File: config.mk
export PLATFORM = asap7
export DESIGN_NAME = cmos_video_source
export DESIGN_NICKNAME = d
export VERILOG_FILES = /design/src/rtl/cmos_video_pkg.sv /design/src/rtl/cmos_phase_timer.sv /design/src/rtl/cmos_video_source.sv
export SDC_FILE = /design/constraint.sdc
export NUM_CORES = 1
export LEC_CHECK = 0
export BUFFER_PORTS_ARGS = -buffer_cell BUFx4_ASAP7_75t_R
export CAP_MARGIN = 30
export CORE_MARGIN = 1
export CORE_UTILIZATION = 50
export CORNER = TC
export CTS_BUF_LIST = BUFx16f_ASAP7_75t_R
export DETAILED_ROUTE_END_ITERATION = 16
export GPL_TIMING_DRIVEN = 0
export PLACE_DENSITY = 0.65
export SLEW_MARGIN = 20
export SYNTH_ARGS = -nofsm -noshare
export SYNTH_HDL_FRONTEND = slang
export SYNTH_SLANG_ARGS = --single-unit
File: constraint.sdc
# times in ps, capacitances in fF
create_clock -name refclk_i -period 800 [get_ports refclk_i]
set_input_delay 160 -clock refclk_i [delete_from_list [all_inputs] [get_ports refclk_i]]
set_output_delay 160 -clock refclk_i [all_outputs]
set_load 5 [all_outputs]
File: src/rtl/cmos_video_pkg.sv
// Shared types and widths for the parallel-CMOS video source.
// The phase timer reload is "cycles - 1", with a requested length of 0 clamped to one cycle.
package cmos_video_pkg;

    localparam int TIMER_W = 32;
    localparam int COUNT_W = 16;

    typedef enum logic [2:0] {
        ST_IDLE,
        ST_FV_LEAD,
        ST_LINE,
        ST_LINE_GAP,
        ST_FV_TRAIL,
        ST_FRAME_GAP
    } state_t;

    // A phase of N cycles loads N-1; a phase of 0 cycles is stretched to one cycle.
    function automatic logic [TIMER_W-1:0] phase_load(input logic [TIMER_W-1:0] cycles);
        return (cycles == '0) ? '0 : cycles - TIMER_W'(1);
    endfunction

endpackage

File: src/rtl/cmos_phase_timer.sv
// Loadable down-counter that times every phase of the video sequence.
// done is high while the count is zero, so a load of N-1 holds a phase for N cycles.
module cmos_phase_timer
    import cmos_video_pkg::*;
(
    input  logic               clk,
    input  logic               rst,
    input  logic               load,
    input  logic [TIMER_W-1:0] load_val,
    output logic               done
);

    logic [TIMER_W-1:0] cnt;

    always_ff @(posedge clk or posedge rst) begin
        if (rst) begin
            cnt <= '0;
        end else if (load) begin
            cnt <= load_val;
        end else if (cnt != '0) begin
            cnt <= cnt - TIMER_W'(1);
        end
    end

    assign done = (cnt == '0);

endmodule

File: src/rtl/cmos_video_source.sv
// Parallel-CMOS camera source: a start pulse emits num_frames frames of fv/lv/data
// with programmable line counts, pixel counts and blanking gaps.
module cmos_video_source
    import cmos_video_pkg::*;
#(
    parameter int num_frames        = 1,
    parameter int num_lines         = 4,
    parameter int num_pixels        = 1000,
    parameter int cmos_fv_h_to_lv_h = 800,
    parameter int cmos_lv_l_to_lv_h = 800,
    parameter int cmos_lv_l_to_fv_l = 800,
    parameter int cmos_fv_l_to_fv_h = 800,
    parameter int dwidth            = 10,
    parameter int long_even_line_en = 0
) (
    input  logic              refclk_i,
    input  logic              reset,
    input  logic              start_i,
    output logic              cmos_active_o,
    output logic              cmos_fv,
    output logic              cmos_lv,
    output logic [dwidth-1:0] cmos_data
);

    localparam logic [TIMER_W-1:0] SHORT_LEN = TIMER_W'(num_pixels);
    localparam logic [TIMER_W-1:0] LONG_LEN  =
        (long_even_line_en != 0) ? TIMER_W'(2 * num_pixels) : SHORT_LEN;

    state_t               state;
    logic [COUNT_W-1:0]   frames_left;
    logic [COUNT_W-1:0]   lines_left;
    logic                 line_even;
    logic                 t_load;
    logic [TIMER_W-1:0]   t_val;
    logic                 t_done;

    cmos_phase_timer u_timer (
        .clk      (refclk_i),
        .rst      (reset),
        .load     (t_load),
        .load_val (t_val),
        .done     (t_done)
    );

    // Timer reloads on the same edge the FSM enters the next phase.
    always_comb begin
        t_load = 1'b0;
        t_val  = '0;
        case (state)
            ST_IDLE: begin
                t_load = start_i;
                t_val  = phase_load(TIMER_W'(cmos_fv_h_to_lv_h));
            end
            ST_FV_LEAD: begin
                t_load = t_done;
                t_val  = phase_load(SHORT_LEN);
            end
            ST_LINE: begin
                t_load = t_done;
                t_val  = (lines_left == COUNT_W'(1)) ? phase_load(TIMER_W'(cmos_lv_l_to_fv_l))
                                                     : phase_load(TIMER_W'(cmos_lv_l_to_lv_h));
            end
            ST_LINE_GAP: begin
                t_load = t_done;
                t_val  = line_even ? phase_load(SHORT_LEN) : phase_load(LONG_LEN);
            end
            ST_FV_TRAIL: begin
                t_load = t_done && (frames_left != COUNT_W'(1));
                t_val  = phase_load(TIMER_W'(cmos_fv_l_to_fv_h));
            end
            ST_FRAME_GAP: begin
                t_load = t_done;
                t_val  = phase_load(TIMER_W'(cmos_fv_h_to_lv_h));
            end
            default: begin
                t_load = 1'b0;
                t_val  = '0;
            end
        endcase
    end

    always_ff @(posedge refclk_i or posedge reset) begin
        if (reset) begin
            state         <= ST_IDLE;
            frames_left   <= '0;
            lines_left    <= '0;
            line_even     <= 1'b0;
            cmos_active_o <= 1'b0;
            cmos_fv       <= 1'b0;
            cmos_lv       <= 1'b0;
            cmos_data     <= '0;
        end else begin
            case (state)
                ST_IDLE: begin
                    if (start_i) begin
                        cmos_active_o <= 1'b1;
                        cmos_fv       <= 1'b1;
                        frames_left   <= COUNT_W'(num_frames);
                        lines_left    <= COUNT_W'(num_lines);
                        line_even     <= 1'b0;
                        state         <= ST_FV_LEAD;
                    end
                end
                ST_FV_LEAD: begin
                    if (t_done) begin
                        cmos_lv   <= 1'b1;
                        cmos_data <= '0;
                        state     <= ST_LINE;
                    end
                end
                ST_LINE: begin
                    if (t_done) begin
                        cmos_lv    <= 1'b0;
                        cmos_data  <= '0;
                        lines_left <= lines_left - COUNT_W'(1);
                        state      <= (lines_left == COUNT_W'(1)) ? ST_FV_TRAIL : ST_LINE_GAP;
                    end else begin
                        cmos_data <= cmos_data + dwidth'(1);
                    end
                end
                ST_LINE_GAP: begin
                    if (t_done) begin
                        cmos_lv   <= 1'b1;
                        cmos_data <= '0;
                        line_even <= ~line_even;
                        state     <= ST_LINE;
                    end
                end
                ST_FV_TRAIL: begin
                    if (t_done) begin
                        cmos_fv     <= 1'b0;
                        frames_left <= frames_left - COUNT_W'(1);
                        if (frames_left == COUNT_W'(1)) begin
                            cmos_active_o <= 1'b0;
                            state         <= ST_IDLE;
                        end else begin
                            state <= ST_FRAME_GAP;
                        end
                    end
                end
                ST_FRAME_GAP: begin
                    if (t_done) begin
                        cmos_fv    <= 1'b1;
                        lines_left <= COUNT_W'(num_lines);
                        line_even  <= 1'b0;
                        state      <= ST_FV_LEAD;
                    end
                end
                default: begin
                    state <= ST_IDLE;
                end
            endcase
        end
    end

endmodule

File: asap7_excerpts/config.mk
# Some lines of asap7/config.mk
# A value set with ?= is a default, which the design's own settings replace.
export DONT_USE_CELLS          = *x1p*_ASAP7* *xp*_ASAP7*
export DONT_USE_CELLS          += SDF* ICG*
export MIN_ROUTING_LAYER       ?= M2
export MIN_CLK_ROUTING_LAYER   ?= M4
export MAX_ROUTING_LAYER       ?= M7
File: asap7_excerpts/tech.lef
# Some lines of asap7/lef/asap7_tech_1x_201209.lef
LAYER M1
  TYPE ROUTING ;
  DIRECTION VERTICAL ;
  PITCH 0.036 ;
  WIDTH 0.018 ;
END M1
LAYER M2
  TYPE ROUTING ;
  DIRECTION HORIZONTAL ;
  WIDTH 0.018 ;
  PITCH 0.045 0.036 ;
END M2
LAYER M3
  TYPE ROUTING ;
  DIRECTION VERTICAL ;
  PITCH 0.036 ;
  WIDTH 0.018 ;
END M3
LAYER M4
  TYPE ROUTING ;
  DIRECTION HORIZONTAL ;
  PITCH 0.048 ;
  WIDTH 0.024 ;
END M4
LAYER M5
  TYPE ROUTING ;
  DIRECTION VERTICAL ;
  PITCH 0.048 ;
  WIDTH 0.024 ;
END M5
LAYER M6
  TYPE ROUTING ;
  DIRECTION HORIZONTAL ;
  PITCH 0.064 ;
  WIDTH 0.032 ;
END M6
LAYER M7
  TYPE ROUTING ;
  DIRECTION VERTICAL ;
  PITCH 0.064 ;
  WIDTH 0.032 ;
  TYPE ROUTING ;
  DIRECTION VERTICAL ;
END M7
# Some lines of asap7/lef/asap7sc7p5t_28_R_1x_220121a.lef
SITE asap7sc7p5t
  CLASS CORE ;
  SIZE 0.054 BY 0.270 ;
END asap7sc7p5t
File: asap7_excerpts/setRC.tcl
# Some lines of asap7/setRC.tcl
# Resistance in kohm and capacitance in fF, per um of wire. Final timing uses extracted values instead.
set_layer_rc -layer M2 -resistance 4.62311E-02 -capacitance 1.84542E-01
set_layer_rc -layer M3 -resistance 3.63251E-02 -capacitance 1.53955E-01
set_layer_rc -layer M4 -resistance 2.03083E-02 -capacitance 1.89434E-01
set_layer_rc -layer M5 -resistance 1.93005E-02 -capacitance 1.71593E-01
set_layer_rc -layer M6 -resistance 1.18619E-02 -capacitance 1.76146E-01
set_layer_rc -layer M7 -resistance 1.25311E-02 -capacitance 1.47030E-01
set_wire_rc -signal -resistance 3.23151E-02 -capacitance 1.73323E-01
set_wire_rc -clock -resistance 5.13971E-02 -capacitance 1.44549E-01
File: asap7_excerpts/cells.lib
/* Parts of the Liberty data used for synthesis and timing (excerpt, values as in the source). It
   holds, for a selection of cell families, the type with the most instances after synthesis of run
   1. It also covers part of the worst setup path after synthesis of run 1. Some of that path's arcs
   have their delay table, with only the index points near the path's slews and loads. The other
   tables are samples, cut to their first index points. All files have the units and conditions of
   the first. Other cells, attributes and tables are omitted. */
/* asap7/lib/NLDM/asap7sc7p5t_INVBUF_RVT_TT_nldm_220122.lib.gz */
library (asap7sc7p5t_INVBUF_RVT_TT_nldm_211120) {
  delay_model : table_lookup;
  capacitive_load_unit (1,ff);
  leakage_power_unit : "1pW";
  time_unit : "1ps";
  voltage_unit : "1V";
  input_threshold_pct_fall : 50;
  input_threshold_pct_rise : 50;
  nom_temperature : 25;
  nom_voltage : 0.7;
  output_threshold_pct_fall : 50;
  output_threshold_pct_rise : 50;
  slew_lower_threshold_pct_fall : 10;
  slew_lower_threshold_pct_rise : 10;
  slew_upper_threshold_pct_fall : 90;
  slew_upper_threshold_pct_rise : 90;
  operating_conditions (PVT_0P7V_25C) {
    process : 1;
    temperature : 25;
    voltage : 0.7;
  }
  lu_table_template (delay_template_7x7_x1) {
    variable_1 : input_net_transition;
    variable_2 : total_output_net_capacitance;
  }
  cell (BUFx3_ASAP7_75t_R) {
    area : 0.08748;
    pin (Y) {
      direction : output;
      function : "A";
      timing () {
        related_pin : "A";
        timing_sense : positive_unate;
        timing_type : combinational;
        cell_fall (delay_template_7x7_x1) {
          index_1 ("20, 40, 80");
          index_2 ("5.76, 11.52");
          values ( \
            "27.9728, 34.4761", \
            "34.4179, 41.1153", \
            "43.3931, 50.3196" \
          );
        }
      }
    }
    pin (A) {
      direction : input;
      capacitance : 0.62959;
      rise_capacitance : 0.62959;
      fall_capacitance : 0.629566;
    }
  }
  cell (INVx1_ASAP7_75t_R) {
    area : 0.04374;
    leakage_power () {
      value : 51.1588;
    }
    pin (Y) {
      direction : output;
      function : "!A";
      timing () {
        related_pin : "A";
        timing_sense : negative_unate;
        timing_type : combinational;
        cell_fall (delay_template_7x7_x1) {
          index_1 ("10, 20, 40, 80");
          index_2 ("2.88, 5.76");
          values ( \
            "14.8368, 24.1492", \
            "18.4017, 27.697", \
            "24.5832, 35.049", \
            "33.1966, 47.1425" \
          );
        }
      }
    }
    pin (A) {
      direction : input;
      capacitance : 0.619928;
      rise_capacitance : 0.619928;
      fall_capacitance : 0.619647;
    }
  }
}
/* asap7/lib/NLDM/asap7sc7p5t_OA_RVT_TT_nldm_211120.lib.gz */
library (asap7sc7p5t_OA_RVT_TT_nldm_211120) {
  cell (OA21x2_ASAP7_75t_R) {
    area : 0.10206;
    leakage_power () {
      value : 177.822;
    }
    pin (Y) {
      direction : output;
      function : "(A1 * B) + (A2 * B)";
    }
    pin (A1) {
      direction : input;
      capacitance : 0.554684;
      rise_capacitance : 0.547145;
      fall_capacitance : 0.554684;
    }
    pin (A2) {
      direction : input;
      capacitance : 0.584891;
      rise_capacitance : 0.583924;
      fall_capacitance : 0.584891;
    }
    pin (B) {
      direction : input;
      capacitance : 0.572654;
      rise_capacitance : 0.572654;
      fall_capacitance : 0.565111;
    }
  }
}
/* asap7/lib/NLDM/asap7sc7p5t_SEQ_RVT_TT_nldm_220123.lib */
library (asap7sc7p5t_SEQ_RVT_TT_nldm_220123) {
  power_lut_template (passive_power_template_7x1) {
    variable_1 : input_transition_time;
  }
  cell (DFFASRHQNx1_ASAP7_75t_R) {
    area : 0.37908;
    leakage_power () {
      value : 288.555;
    }
    pin (QN) {
      direction : output;
      function : "IQN";
    }
    pin (CLK) {
      direction : input;
      capacitance : 0.462899;
      rise_capacitance : 0.462899;
      fall_capacitance : 0.461096;
      internal_power () {
        when : "(!D * !RESETN * !SETN * !QN)";
        rise_power (passive_power_template_7x1) {
          index_1 ("5, 10, 20");
          values ( \
            "0.267014, 0.264108, 0.259228" \
          );
        }
      }
    }
    pin (D) {
      direction : input;
      capacitance : 0.561679;
      rise_capacitance : 0.561679;
      fall_capacitance : 0.558755;
    }
    pin (RESETN) {
      direction : input;
      capacitance : 0.73979;
      rise_capacitance : 0.73979;
      fall_capacitance : 0.737324;
    }
    pin (SETN) {
      direction : input;
      capacitance : 1.07945;
      rise_capacitance : 1.07724;
      fall_capacitance : 1.07945;
    }
    ff (IQN,IQNN) {
      clear : "!SETN";
      clocked_on : "CLK";
      next_state : "!D";
      preset : "!RESETN";
    }
  }
}
/* asap7/lib/NLDM/asap7sc7p5t_SIMPLE_RVT_TT_nldm_211120.lib.gz */
library (asap7sc7p5t_SIMPLE_RVT_TT_nldm_211120) {
  lu_table_template (delay_template_7x7_x1) {
    variable_1 : input_net_transition;
    variable_2 : total_output_net_capacitance;
  }
  cell (AND3x1_ASAP7_75t_R) {
    area : 0.08748;
    leakage_power () {
      value : 100.76;
    }
    pin (Y) {
      direction : output;
      function : "(A * B * C)";
    }
    pin (A) {
      direction : input;
      capacitance : 0.589755;
      rise_capacitance : 0.589102;
      fall_capacitance : 0.589755;
    }
    pin (B) {
      direction : input;
      capacitance : 0.553015;
      rise_capacitance : 0.553015;
      fall_capacitance : 0.541101;
    }
    pin (C) {
      direction : input;
      capacitance : 0.55229;
      rise_capacitance : 0.55229;
      fall_capacitance : 0.539277;
    }
  }
  cell (AND4x1_ASAP7_75t_R) {
    area : 0.10206;
    pin (Y) {
      direction : output;
      function : "(A * B * C * D)";
      timing () {
        related_pin : "D";
        timing_sense : positive_unate;
        timing_type : combinational;
        cell_rise (delay_template_7x7_x1) {
          index_1 ("5, 10");
          index_2 ("0.72, 1.44, 2.88");
          values ( \
            "29.5886, 33.749, 40.7354", \
            "30.4969, 34.6569, 41.6379" \
          );
        }
      }
    }
    pin (A) {
      direction : input;
      capacitance : 0.59462;
      rise_capacitance : 0.593463;
      fall_capacitance : 0.59462;
    }
    pin (B) {
      direction : input;
      capacitance : 0.552521;
      rise_capacitance : 0.552521;
      fall_capacitance : 0.541169;
    }
    pin (C) {
      direction : input;
      capacitance : 0.549304;
      rise_capacitance : 0.549304;
      fall_capacitance : 0.53609;
    }
    pin (D) {
      direction : input;
      capacitance : 0.567779;
      rise_capacitance : 0.567779;
      fall_capacitance : 0.554802;
    }
  }
  cell (NAND2x1_ASAP7_75t_R) {
    area : 0.08748;
    leakage_power () {
      value : 91.2355;
    }
    pin (Y) {
      direction : output;
      function : "(!A) + (!B)";
    }
    pin (A) {
      direction : input;
      capacitance : 0.990183;
      rise_capacitance : 0.990183;
      fall_capacitance : 0.953971;
    }
    pin (B) {
      direction : input;
      capacitance : 0.990331;
      rise_capacitance : 0.988843;
      fall_capacitance : 0.990331;
    }
  }
  cell (NAND2x2_ASAP7_75t_R) {
    area : 0.1458;
    pin (Y) {
      direction : output;
      function : "(!A) + (!B)";
      timing () {
        related_pin : "A";
        timing_sense : negative_unate;
        timing_type : combinational;
        cell_rise (delay_template_7x7_x1) {
          index_1 ("40, 80");
          index_2 ("1.44, 2.88, 5.76");
          values ( \
            "21.1904, 25.2834, 32.0861", \
            "28.903, 34.6813, 43.8463" \
          );
        }
      }
    }
    pin (A) {
      direction : input;
      capacitance : 1.92205;
      rise_capacitance : 1.92205;
      fall_capacitance : 1.84754;
    }
    pin (B) {
      direction : input;
      capacitance : 2.03952;
      rise_capacitance : 2.03814;
      fall_capacitance : 2.03952;
    }
  }
}
---- Word-level counts from Yosys, hierarchy flattened ----
Cells that the tools add are included.
word-level totals
  word-level logic and storage cells ...... 75
  bits of input ports ..................... 3
  output and inout bits ................... 13
  bits in registers ....................... 80
operators by class
  add/sub/neg operators ................... 4
  eq/ne operators ......................... 14
  reductions and logical operators ........ 19
  mux-type cells .......................... 30
operators with widths
  cell                   number
  $mux 16                5
  $mux 32                2
  $pmux 16 s3            1
  $pmux 10 s2            2
  $eq 16x1->1 const B    2
  $logic_not 32->1       1
  $pmux 16 s2            1
  $reduce_bool 32->1     1
  $sub 16x1->16 const B  2
  $sub 32x1->32 const B  1
  $mux 3                 7
  $mux 10                2
  $ne 16x1->1 const B    1
  $pmux 3 s5             1
  $reduce_and 4->1       3
  $add 10x1->10 const B  1
  $ne 2x2->1 const B     5
  $reduce_or 4->1        2
  $eq 3x2->1 const B     2
  $eq 3x3->1 const B     2
  $pmux 1 s3             2
  $reduce_and 3->1       2
  $reduce_bool 2->1      3
  $reduce_bool 3->1      2
  other kinds (9)        14

---- Logic depth before layout (Yosys ltp) ----
Gate-level depths: netlist of run 1.
  depth in word-level cells ............... 4
  mapped depth ............................ 9
  depth with buffers taken out ............ 6

---- Modules after synthesis ----
From an unflattened synthesis of run 1, not the netlist that was laid out.
second synthesis, totals
  cell total of the unflattened synthesis .. 492
  area total of the unflattened synthesis .. 73.104 um2
modules (own cells, without submodules)
  module             sequential area each (um2)  cells an instance  area an instance (um2)  instances
  cmos_video_source  18.196                      317                43.215                  1
  cmos_phase_timer   12.131                      175                29.889                  1

---- Worst setup path after synthesis of run 1 ----
Ideal clock, no wire load.
  kind .................................... input to register
  start point ............................. in start_i
  end point ............................... reg u_timer.cnt[0]
  buffers on the path ..................... 2
  setup slack ............................. 425.3 ps
  stages .................................. 7
  arrival ................................. 351.2 ps
  setup time .............................. 23.5 ps
  required time ........................... 776.5 ps
  path through ............................ AND4x1 > BUFx2 > INVx1 > NAND2x2 > NAND2x1 > BUFx3 > NAND2x1
between the ends
  longest elaborated chain between the ends .. 2
  elaborated cells on any way between the ends .. 3
  those cells by class .................... 2 x mux; 1 x reduce/logical
RTL lines
  what                                          RTL line                 text
  start: declaration                            cmos_video_source.sv:18  input logic start_i,
  $pmux 1 s3 (*)                                cmos_video_source.sv:49  case (state)
  $mux 32 or $reduce_bool 2->1 (tied branches)  --
  end signal: assignment                        cmos_phase_timer.sv:19   cnt <= load_val;
  end signal: assignment                        cmos_phase_timer.sv:21   cnt <= cnt - TIMER_W'(1);
  end: declaration                              cmos_phase_timer.sv:13   logic [TIMER_W-1:0] cnt;
Every way passes the cells marked *; elsewhere a longest branch is shown, timed or not.
A chain may end at the register's enable or synchronous reset.

---- Final worst setup path of run 1 ----
  start point ............................. in start_i
  end point ............................... reg u_timer.cnt[19]
Same word-level chain as after synthesis.

---- Cells and area after synthesis of run 1, for the excerpt's cell types ----
cells by type
  cell type                      number  total area (um2)
  DFFASRHQNx1                    80      30.326
  NAND2x1                        38      3.324
  AND3x1                         36      3.149
  INVx1                          36      1.575
  OA21x2                         30      3.062
  AND4x1                         28      2.858
  BUFx3                          6       0.525
  NAND2x2                        2       0.292
  types not in the excerpt (34)  219     24.786
  total                          475     69.897

---- Slew, load and delay along the worst setup path after synthesis of run 1 ----
Ideal clock, no wire load.
start of the path
  kind .................................... input to register
  input arrival ........................... 160.0 ps
arc by arc
  cell type  pins    transitions   slew at the input (ps)  load (fF)  arc delay (ps)  output arrival (ps)
  AND4x1     D -> Y  rise -> rise  0.0                     0.53       27.6            187.6
  BUFx2      A -> Y  rise -> rise  13.4                    6.33       30.6            218.2
  INVx1      A -> Y  rise -> fall  31.4                    5.67       31.6            249.8
  NAND2x2    A -> Y  fall -> rise  42.5                    5.68       32.6            282.4
  NAND2x1    B -> Y  rise -> fall  37.8                    2.69       21.8            304.2
  BUFx3      A -> Y  fall -> fall  26.3                    7.21       31.6            335.8
  NAND2x1    A -> Y  fall -> rise  20.9                    0.56       15.3            351.2
at the end point
  arrival ................................. 351.2 ps
  required time ........................... 776.5 ps
  setup slack ............................. 425.3 ps

==> results of run 1 <==
[metal layers]
| layer | GRT usage, % | part of all wire [%] | up-vias |
|---|---|---|---|
| M1 | - | - | 1820 |
| M2 | 20.7 | 41 | 2770 |
| M3 | 17.3 | 51 | 214 |
| M4 | 1.46 | 5.9 | 25 |
| M5 | 2.30 | 1.9 | 0 |
| M6 | 0 | 0 | 0 |
| M7 | 0 | 0 | - |
[where the power goes]
part	total [mW]	leakage (nW)	switching (mW)	internal (mW)
sequential	0.102	12.2	0.0109	0.0914
clock	0.124	4.78	0.0464	0.0780
combinational	0.0591	53.6	0.0293	0.0298
[worst reg2reg max path: cells and delay by family, from the launching register on]
family	cells	stage delay (ps)
AND/OR/NAND/NOR	4	180
flip-flops	1	71
AO/OA/AOI/OAI	2	45
buffers and inverters	1	43
[through the flow]
step / setup slack [ps] / instances / util (%) / area [sq um]
detailed placement: 358 / 657 / 57.1 / 78.0
finish: 408 / 670 / 59.3 / 81.1
global route: 400 / 670 / 59.3 / 81.1
global placement: 345 / 655 / 56.6 / 77.4
CTS: 410 / 670 / 59.3 / 81.1
floorplan: 425 / 554 / - / 73.4
[kinds of logic (layout without fill, tap and decap cells)]
group | count (synthesis) | count (layout)
xor+xnor | 21 | 21
buf+inv | 60 | 90
flops | 80 | 80
simple gates | 194 | 194
compound gates | 119 | 119
other cells | 1 | 80
[registers in the layout, summed over array words and instances, names as in the netlist]
| name | count |
|---|---|
| u_timer.cnt | 32 |
| cmos_active_o | 1 |
| frames_left | 16 |
| cmos_lv | 1 |
| cmos_fv | 1 |
| state | 3 |
| lines_left | 16 |
| cmos_data | 10 |
[path summary, 6_finish.rpt]
path	cells past startpoint	to	slack [ps]
worst min-delay path	1	cmos_data[8]	61
worst max-delay path	8	u_timer.cnt[19]	408
worst max register to register	7	u_timer.cnt[15]	444
worst min register to register	1	cmos_data[8]	61
max in group asynchronous	4	u_timer.cnt[12]	558
min in group asynchronous	2	cmos_data[8]	143
[layout make-up]
class | instances | area (sq um) | area share (%)
buffer | 24 | 2.54 | 3.13
clock buffer | 9 | 2.89 | 3.56
clock inverter | 4 | 0.219 | 0.270
inverter | 36 | 1.60 | 1.98
multi-input combinational | 334 | 35.4 | 43.7
sequential | 80 | 30.3 | 37.4
tap | 86 | 2.51 | 3.09
tie | 80 | 3.50 | 4.31
timing repair buffer | 17 | 2.11 | 2.61
[cells in the final DEF, fill, tap and decap left out, drive strengths merged, types with 16 or more instances in the layout]
cell type | synthesis | final
NAND2 | 40 | 40
TIEHI | 1 | 80
DFFASRHQN | 80 | 80
AND2 | 31 | 31
AND4 | 37 | 37
BUF | 24 | 50
XNOR2 | 18 | 18
INV | 36 | 40
OA21 | 30 | 30
AOI21 | 16 | 16
AO21 | 33 | 33
AND3 | 37 | 37
==> impl_results.md, run 1 <==
- Status: finished clean
- Worst Hold Class: reg2reg
- Crit Path Class: in2reg
- Worst R2R Start: frames_left[8]
- Syn Area/Cell: between 0.1 and 0.15 sq um
- First-pass GRT wire length: 2.14 mm
- Total power: 286 uW
- Top Ports: 16
- CTS Sinks: 80
- Adder-Cell Fraction of Synth Area: 0%
- Port bufs: 15
- DR WL M3: around 660 microns
- Critical Path Start Type: primary input
- Post_cts resized: 0
- Slew @ Worst Pin: 104 ps
- Die area: between 150 and 200 sq um
- Drt first-iter violations: about 130
- CP Buf/Inv Count: 4
- # nets final: approximately 590
- Cell Chain, Critical Path: BUFx4 > AND4x1 > BUFx2 > INVx1 > NAND2x2 > NAND2x1 > BUFx2 > AND2x2
- DP HPWL: 942 microns
- Slew Limit Headroom: 67.4%
- Largest family of logic cells by synthesized area: simple AND/OR/NAND/NOR gates
- Layout cell share with drive strength beyond 1: between 20 and 30%
- Min-delay src: cmos_data[8]
- DRC: 0
- RSZ-0062 raised after global routing: false
- Row count: between 40 and 50
- Crit-path max FO: 10
- Die X: about 14 microns
- CP startpoint: start_i
- Total grt overflow: 0
- Pre-antenna DRT Iters: 3
- Clk root buf: BUFx16f
- Yosys reg bits: 80
- Crit path largest cell delay: just over 40 ps
- # Max-Cap Violations: 0
- Worst path slowest cell: BUFx2
- Crit-path leading delay family: buffers and inverters
- Gpl congestion: 0.544
- Area growth, synth to finish: 16.0%
- Total track usage: 8.55%
- Ys flop type: DFFASRHQNx1
- Post-CTS Setup Inserts: 0
- DRT M2 WL: 536 microns
- Core area: about 140 sq um
- Antenna Cells: 0
- Worst-Skew Late Latency: 48 ps
- Cell accounting for the most synthesized area: DFFASRHQNx1
- Final period utilization: between 40% and 50%
- H-Tree Level Count: 3
- Crit path capture type: register
- Total Wirelength: between 1 and 1.5 mm
- Sequential-to-total area share from yosys stat: approximately 43%
- CTS buffer count: 9
- Yosys Warn Count: 1
- Largest net degree at the start of global routing: 35
- Final Hold Fails: 0
- M4 routed WL: roughly 76 microns
- Vias in the first global route: between 4000 and 5000
- Setup TNS: 0 ps
- Tmin final: between 300 and 400 ps
- Most frequent cell after synthesis: DFFASRHQNx1
- Simple-Gate Fraction of Synth Area: a little over a quarter
- Cell area power density: between 3000 and 4000 nW/um^2
- DR vias/cell: ~7.2
- Async SR Flop Fraction: between 90% and 100%
- Worst EP arrival: 430 ps
- Largest cells by area after synthesis: DFFASRHQNx1 43%, NAND2x1 4.8%, AND3x1 4.5%, OA21x2 4.4%, XNOR2x2 4.1%
- Fin. max-slew vios: 0
- Antenna Violating Nets Remaining: 0
- Hold_ws: slightly above 60 ps
- # setup viols final: 0
- Area share of the largest cell type after synthesis: 43.4%
- Clock Tree Buf Depth: 2
- Cts hold-fix bufs: 0
- Clock Pin Slew Worst Setup and Hold Paths: just over 10 ps
- Filler instances: between 700 and 800
- Netlist cell types: 42
- Post-Syn Area: 69.9 sq um
- Wire per inst: between 1.5 and 2 microns
- Post-synthesis compound-gate area fraction: 18.9%
- Peak supply drop: approximately 1700 uV
- Vias: 4829
- Initial Util: just over 50%
- Xor/xnor share of the synthesized area: just under 5%
- FMAX: around 2.6 GHz
- Commonest cells in the netlist: 80 x DFFASRHQNx1, 38 x NAND2x1, 36 x AND3x1, 36 x INVx1, 30 x OA21x2
- CTS tree: done
- Clock Skew: 3.96 ps
- Most frequent CP cell: BUFx2
- Die H: between 10 and 15 microns
- Critical Path RT: around 840 ps
- Static leakage: 70.6 nW
- Synth Instances: 475
No activity file was read; power rests on OpenSTA's default activity.
==> run 2: changes to the inputs <==
--- a/config.mk
+++ b/config.mk
@@ -5,6 +5,7 @@
 export SDC_FILE = /design/constraint.sdc
 export NUM_CORES = 1
 export LEC_CHECK = 0
+export ABC_AREA = 1
 export BUFFER_PORTS_ARGS = -buffer_cell BUFx4_ASAP7_75t_R
 export CAP_MARGIN = 30
 export CORE_MARGIN = 1
@@ -13,7 +14,7 @@
 export CTS_BUF_LIST = BUFx16f_ASAP7_75t_R
 export DETAILED_ROUTE_END_ITERATION = 16
 export GPL_TIMING_DRIVEN = 0
-export PLACE_DENSITY = 0.65
+export PLACE_DENSITY = 0.67
 export SLEW_MARGIN = 20
 export SYNTH_ARGS = -nofsm -noshare
 export SYNTH_HDL_FRONTEND = slang
==> constraint.sdc (replaced) <==
# times in ps, capacitances in fF
create_clock -name refclk_i -period 327 [get_ports refclk_i]
set_input_delay 65.4 -clock refclk_i [delete_from_list [all_inputs] [get_ports refclk_i]]
set_output_delay 65.4 -clock refclk_i [all_outputs]
set_load 5 [all_outputs]
==> run 2 against run 1 <==
Effect of this change:
- synthesized area up 9.4%
- hold slack worse by 24 ps
- critical path depth grew 1
- non-clock buffer count rose by 34
- wire length fell by 1.4%
- worst setup slack got worse by 400 ps
- highest routed layer unchanged
==> impl_results.md, run 2 <==
- Clock Pin Slew Worst Setup and Hold Paths: 11 ps (was 10 ps)
- Clock Tree Buf Depth: 2 (unchanged)
- Crit-path max FO: 10 (unchanged)
- Worst-Skew Late Latency: 48 ps (about the same)
- CTS Sinks: 80 (unchanged)
- Area growth, synth to finish: 21.5% (was 16.0%)
- # nets final: 701 (was 585)
- Worst Hold Class: in2async (was reg2reg)
- Antenna Cells: 0 (unchanged)
- Vias: 5010 (was 4829)
- Largest net degree at the start of global routing: 36 (was 35)
- Port bufs: 15 (unchanged)
- DP Cell Count: 733 (was 657)
- Most frequent cell after synthesis: NAND2x1 (was DFFASRHQNx1)
- Pre-antenna DRT Iters: 2 (was 3)
- Final period utilization: 97.0%
- Drt first-iter violations: 45 (was 125)
- Cts hold-fix bufs: 0 (unchanged)
- CTS tree: done (unchanged)
- Synth Instances: 547 (was 475)
- Worst EP arrival: 342 ps (was 430 ps)
- Cell accounting for the most synthesized area: DFFASRHQNx1 (unchanged)
- Largest cells by area after synthesis: DFFASRHQNx1 40%, NAND2x1 11%, NOR2x1 7.3%, XOR2x2 5.9%, AO21x1 4.2% (was DFFASRHQNx1 43%, NAND2x1 4.8%, AND3x1 4.5%, OA21x2 4.4%, XNOR2x2 4.1%)
- First-pass GRT wire length: 2.13 mm (was 2.14 mm)
- Top Ports: 16 (unchanged)
- Cell Chain, Critical Path: NAND2x2 > NOR2x1 > NAND2x2 > NOR2x2 > NAND3x2 > OAI21x1 > BUFx6f > BUFx3 > AOI211x1 (was BUFx4 > AND4x1 > BUFx2 > INVx1 > NAND2x2 > NAND2x1 > BUFx2 > AND2x2)
- Largest regs: u_timer.cnt (32), frames_left (16), lines_left (16) (unchanged)
- Row count: 45 (was 43)
- Clock Skew: 3.75 ps (was 3.96 ps)
- Total grt overflow: 0 (unchanged)
- Final Hold Fails: 0 (unchanged)
- Crit path largest cell delay: 68 ps (was 41 ps)
- Wire per inst: 1.61 microns (was 1.93 microns)
- Critical Path RT: 352 ps (was 838 ps)
- Vias in the first global route: 4583 (was 4422)
- Crit-path leading delay family: simple AND/OR/NAND/NOR gates (was buffers and inverters)
- Netlist cell types: 28 (was 42)
- Peak supply drop: 3010 uV (was 1700 uV)
- Yosys reg bits: 80 (unchanged)
- Multi-input gate area: 42.5 sq um (was 35.4 sq um)
- Hold_ws: 37.4 ps (was 61.3 ps)
- Layout cell share with drive strength beyond 1: 26.4% (was 28.3%)
- Cell area power density: 5490 nW/um^2 (was 3520 nW/um^2)
- Crit path capture type: register (unchanged)
- Slew Limit Headroom: 64.4% (was 67.4%)
- DP HPWL: 919 microns (was 942 microns)
- Worst path slowest cell: DFFASRHQNx1 (was BUFx2)
- DRC: 0 (unchanged)
- Filler instances: 772 (was 733)
- Total Wirelength: 1.28 mm (was 1.30 mm)
- # Max-Cap Violations: 0 (unchanged)
- H-Tree Level Count: 3 (unchanged)
- Max FFs per register: 32 (unchanged)
- CP Buf/Inv Count: 2 (was 4)
- Reg2reg setup slack: 10 ps (was 444 ps)
- FMAX: between 3 and 4 GHz
- Critical Path Start Type: register (was primary input)
- Yosys Warn Count: 1 (unchanged)
- Reg with most FFs: u_timer.cnt (unchanged)
- Clk root buf: BUFx16f (unchanged)
- # setup viols final: 0 (unchanged)
- Die X: 14.4 microns (was 13.8 microns)
- Antenna Violating Nets Remaining: 0 (unchanged)
- Static leakage: 90.6 nW (was 70.6 nW)
- Tmin final: roughly 320 ps
- Post-Syn Area: 76.5 sq um (was 69.9 sq um)
- Async SR Flop Fraction: 100% (unchanged)
- Crit Path Class: reg2reg (was in2reg)
- Status: finished clean (unchanged)
- Most common cell after layout, fill and taps aside: NAND2x1
- Die H: 14.4 microns (was 13.8 microns)
- Ys flop type: DFFASRHQNx1 (unchanged)
- Area share of the largest cell type after synthesis: 39.6% (was 43.4%)
- Non-filler instance count after layout: 791 (was 670)
- DR vias/cell: 6.33 (was 7.21)
- Gpl congestion: 0.561 (was 0.544)
- Syn Area/Cell: 0.140 sq um (was 0.147 sq um)
- Total track usage: 7.80% (was 8.55%)
- Core area: 150 sq um (was 137 sq um)
- Die area: 206 sq um (was 191 sq um)
- Commonest cells in the netlist: 92 x NAND2x1, 80 x DFFASRHQNx1, 70 x INVx1 (was 80 x DFFASRHQNx1, 38 x NAND2x1, 36 x AND3x1, 36 x INVx1, 30 x OA21x2)
- CTS buffer count: 9 (unchanged)
- Register area: 30.3 sq um (unchanged)
- Sequential-to-total area share from yosys stat: 39.6% (was 43.4%)
- Most frequent CP cell: NAND2x2 (was BUFx2)
- Slew @ Worst Pin: 114 ps (was 104 ps)
- Initial Util: 51.1% (about the same)
- Fin. max-slew vios: 0 (unchanged)
- Most frequent cells in the layout: 84 x NAND2x1, 80 x DFFASRHQNx1, 80 x TIEHIx1, 67 x INVx1, 62 x NOR2x1 (was 80 x DFFASRHQNx1, 80 x TIEHIx1, 38 x NAND2x1, 36 x AND3x1, 36 x INVx1)
==> run 2: worst paths after layout <==
kind	startpoint	end	cells after the start
min in group refclk_i	frames_left[8]	frames_left[8]	1
max reg2reg	u_timer.cnt[4]	u_timer.cnt[16]	9
min reg2reg	frames_left[8]	frames_left[8]	1
max in group asynchronous	reset	frames_left[12]	4
min	reset	cmos_data[4]	2
max	u_timer.cnt[4]	u_timer.cnt[16]	9
==> run 2: through the flow <==
step / utilization, % / power (mW) / TNS (ps) / cell area, sq um / setup slack (ps)
2_1_floorplan: - / 0.201 / -19.6 / 80.1 / -2.19
3_5_place_dp: 56.8 / 0.205 / -1287 / 84.9 / -37.2
6_report: 62.1 / 0.510 / 0 / 92.9 / 9.81
3_3_place_gp: 56.3 / 0.203 / -4070 / 84.2 / -39.9
4_1_cts: 60.6 / 0.515 / 0 / 90.7 / 0.226
5_1_grt: 62.1 / 0.524 / -1.58 / 92.9 / -0.776
==> run 2: layout make-up <==
| type | instances | area share [%] |
|---|---|---|
| plain buffers | 15 | 1.62 |
| clock buffers | 9 | 3.11 |
| clock inverters | 5 | 0.282 |
| inverters | 71 | 3.50 |
| multi-input cells | 381 | 45.7 |
| flip-flops and latches | 80 | 32.6 |
| well taps | 90 | 2.82 |
| tie cells | 80 | 3.77 |
| repair buffers | 60 | 6.57 |
==> run 2: where the power goes <==
group	leakage, nW	total (mW)	internal, mW	switching, mW
clock network	4.81	0.308	0.191	0.117
registers	12.9	0.186	0.186	0
logic	72.9	0.0159	0.00280	0.0130
total	90.6	0.510	0.380	0.130
==> run 2: layer usage <==
metal / up-vias / global-route usage [%] / wire length [microns]
M7: - / 0 / 0
M6: 0 / 0 / 0
M5: 0 / 1.53 / 19
M4: 30 / 2.30 / 69
M3: 154 / 16.5 / 686
M2: 2861 / 17.5 / 502
M1: 1965 / - / -
==> run 2: cells by family after synthesis <==
logic type             synth area share, %
buffers and inverters                 5.76
XOR/XNOR                              8.60
flip-flops                            39.6
AND/OR/NAND/NOR                       29.4
AO/OA/AOI/OAI                         16.5
other                               0.0572
==> run 2: repair_timing <==
| action | 4_1_cts | 5_1_grt |
|---|---|---|
| setup buffers | 22 | 21 |
| setup endpoints to repair | 65 | 60 |
| resized for setup | 11 | 9 |
| pin swaps | 6 | 9 |
| cloned | 1 | 0 |
==> run 3: changes to the inputs <==
--- a/config.mk
+++ b/config.mk
@@ -5,7 +5,6 @@
 export SDC_FILE = /design/constraint.sdc
 export NUM_CORES = 1
 export LEC_CHECK = 0
-export ABC_AREA = 1
 export BUFFER_PORTS_ARGS = -buffer_cell BUFx4_ASAP7_75t_R
 export CAP_MARGIN = 30
 export CORE_MARGIN = 1
@@ -19,3 +18,4 @@
 export SYNTH_ARGS = -nofsm -noshare
 export SYNTH_HDL_FRONTEND = slang
 export SYNTH_SLANG_ARGS = --single-unit
+export TNS_END_PERCENT = 100
==> run 3 against run 2 <==
Effect of this change:
- clock power up 4%
- total power is 47% higher
- clock skew up 0.94 ps
- fmax fell by 2.3%
- critical endpoint is now frames_left[15]
- critical path depth down 1
- worst setup slack got worse by 7.4 ps
- largest cell class unchanged
==> impl_results.md, run 3 (synthesis gave the netlist of run 1 again) <==
- Static leakage: 80.6 nW (was 90.6 nW)
- Worst-Skew Late Latency: 49 ps (was 48 ps)
- Crit-path max FO: 7 (was 10)
- Worst path slowest cell: DFFASRHQNx1 (unchanged)
- Worst EP arrival: 353 ps (was 342 ps)
- First-pass GRT wire length: 2.21 mm (was 2.13 mm)
- Flop pwr share: 32.8% (was 36.4%)
- Drt first-iter violations: 116 (was 45)
- Layout cell share with drive strength beyond 1: 36.1% (was 26.4%)
- Total track usage: 8.84% (was 7.80%)
- Antenna Cells: 0 (unchanged)
- CTS tree: done (unchanged)
- P_sw: 232 uW (was 130 uW)
- Clock Pin Slew Worst Setup and Hold Paths: 12 ps (was 11 ps)
- Most frequent cells in the layout: 80 x DFFASRHQNx1, 80 x TIEHIx1, 45 x BUFx3 (was 84 x NAND2x1, 80 x DFFASRHQNx1, 80 x TIEHIx1, 67 x INVx1, 62 x NOR2x1)
- Worst Hold Class: in2async (unchanged)
- Cts hold-fix bufs: 0 (unchanged)
- Max FFs per register: 32 (unchanged)
- Die X: 13.8 microns (was 14.4 microns)
- Area growth, synth to finish: 23.6% (was 21.5%)
- Internal power: 515 uW (was 380 uW)
- Clock Tree Buf Depth: 2 (unchanged)
- Place WS: -31.6 ps (was -37.2 ps)
- Comb power frac: 24.4% (was 3.1%)
- Vias in the first global route: 4582 (was 4583)
- Worst setup margin: 2.45 ps (was 9.81 ps)
- Tmin final: 325 ps (was 317 ps)
- Cell Chain, Critical Path: AND4x1 > BUFx6f > AND4x1 > BUFx3 > AND3x2 > AND5x1 > XNOR2x2 > AND2x4 (was NAND2x2 > NOR2x1 > NAND2x2 > NOR2x2 > NAND3x2 > OAI21x1 > BUFx6f > BUFx3 > AOI211x1)
- Largest net degree at the start of global routing: 32 (was 36)
- Crit-path leading delay family: simple AND/OR/NAND/NOR gates (unchanged)
- CTS Sinks: 80 (unchanged)
- Initial Util: 51.1% (about the same)
- Port bufs: 15 (unchanged)
- Reg with most FFs: u_timer.cnt (unchanged)
- Row count: 43 (was 45)
- M4 routed WL: 85 microns (was 69 microns)
- DRC: 0 (unchanged)
- Status: finished clean (unchanged)
- DP HPWL: 944 microns (was 919 microns)
- Slew @ Worst Pin: 88.3 ps (was 114 ps)
- H-Tree Level Count: 3 (unchanged)
- Top Ports: 16 (unchanged)
- Clk root buf: BUFx16f (unchanged)
- CP Buf/Inv Count: 2 (unchanged)
- # nets final: 626 (was 701)
- DR WL M3: 688 microns (was 686 microns)
- Clock network fraction of design power: 42.9% (was 60.5%)
- # Max-Cap Violations: 0 (unchanged)
- Wire per inst: 1.91 microns (was 1.61 microns)
- Sw Share: 31.0% (was 25.5%)
- Most frequent CP cell: AND4x1 (was NAND2x2)
- Critical Path RT: 356 ps (was 352 ps)
- Die area: 191 sq um (was 206 sq um)
- Die H: 13.8 microns (was 14.4 microns)
- Antenna Violating Nets Remaining: 0 (unchanged)
- Peak supply drop: 3780 uV (was 3010 uV)
- CTS buffer count: 9 (unchanged)
- Crit path capture type: register (unchanged)
- Core area: 137 sq um (was 150 sq um)
- Total Wirelength: 1.36 mm (was 1.28 mm)
- Clock Skew: 4.69 ps (was 3.75 ps)
- Crit path largest cell delay: 60 ps (was 68 ps)
- DR vias/cell: 7.11 (was 6.33)
- Cell area power density: 8650 nW/um^2 (was 5490 nW/um^2)
- Slew Limit Headroom: 72.4% (was 64.4%)
- Setup TNS: 0 ps (unchanged)
- Worst R2R Start: u_timer.cnt[1] (was u_timer.cnt[4])
- # setup viols final: 0 (unchanged)
- Critical Path Start Type: register (unchanged)
- RSZ-0062 raised after global routing: true
- Gpl congestion: 0.544 (was 0.561)
- Fin. max-slew vios: 0 (unchanged)
- CP startpoint: u_timer.cnt[1] (was u_timer.cnt[4])
- Largest regs: u_timer.cnt (32), frames_left (16), lines_left (16) (unchanged)
- DRT M2 WL: 564 microns (was 502 microns)
- FMAX: 3.08 GHz (was 3.15 GHz)
- Final Hold Fails: 0 (unchanged)
- Vias: 5079 (was 5010)
- Final period utilization: 99.2% (was 97.0%)
- Crit Path Class: reg2reg (unchanged)
- Pre-antenna DRT Iters: 3 (was 2)
- Total grt overflow: 0 (unchanged)
==> run 3: cell types whose count changed in the layout (fill, tap and decap cells not counted), moves of 18 or more <==
cell     delta
AND4x1     +18
AND3x1     +23
INVx1      -33
NOR2x1     -52
XOR2x2     -25
OA21x2     +22
NAND2x1    -50
==> run 3: final cells by class <==
type                    instances  area [sq um]
plain buffers                  23          2.64
multi-input cells             334          36.5
clock buffers                   9          2.89
fillers                       710          50.3
repair buffers                 59          5.96
tie cells                      80          3.50
well taps                      86          2.51
clock inverters                 7         0.467
inverters                      36          1.62
flip-flops and latches         80          30.3
==> run 3: layer usage <==
| layer | share of wire [%] | global-route usage [%] |
|---|---|---|
| M7 | 0 | 0 |
| M6 | 0 | 0 |
| M5 | 1.9 | 2.58 |
| M4 | 6.2 | 1.42 |
| M3 | 50 | 17.6 |
| M2 | 41 | 21.6 |
==> run 3: power by group through the flow <==
stage / Clock, mW / Sequential, mW / Combinational [mW]
finish: 0.320 / 0.245 / 0.182
global route: 0.333 / 0.246 / 0.190
CTS: 0.322 / 0.246 / 0.163
detailed placement: 0 / 0.254 / 0.144
global placement: 0 / 0.254 / 0.139
floorplan: 0 / 0.251 / 0.129
==> run 3: path summary, 6_finish.rpt <==
check	slack (ps)	cells past startpoint	end
max	2	8	frames_left[15]
min	43	2	frames_left[3]
max reg2reg	2	8	frames_left[15]
min reg2reg	62	1	cmos_data[8]
max in group asynchronous	182	4	u_timer.cnt[10]
min in group refclk_i	62	1	cmos_data[8]
==> run 3: through the flow <==
step           hold WS [ps]  cells  util, %  power (mW)  area (sq um)
5_1_grt                44.0    714     63.2       0.769          86.4
3_5_place_dp           61.6    657     57.1       0.398          78.1
6_report               43.3    714     63.2       0.747          86.4
4_1_cts                43.1    694     61.4       0.731          83.9
2_1_floorplan          57.8    554        -       0.379          73.4
3_3_place_gp           60.2    655     56.6       0.393          77.4
==> run 3: repair_timing <==
| action | 4_1_cts | 5_1_grt |
|---|---|---|
| resized for setup | 13 | 11 |
| endpoints found under the setup margin | 62 | 42 |
| setup buffers | 21 | 21 |
| pin swaps | 7 | 8 |
| endpoints found under the hold margin | 0 | 0 |
| gates cloned | 0 | 0 |
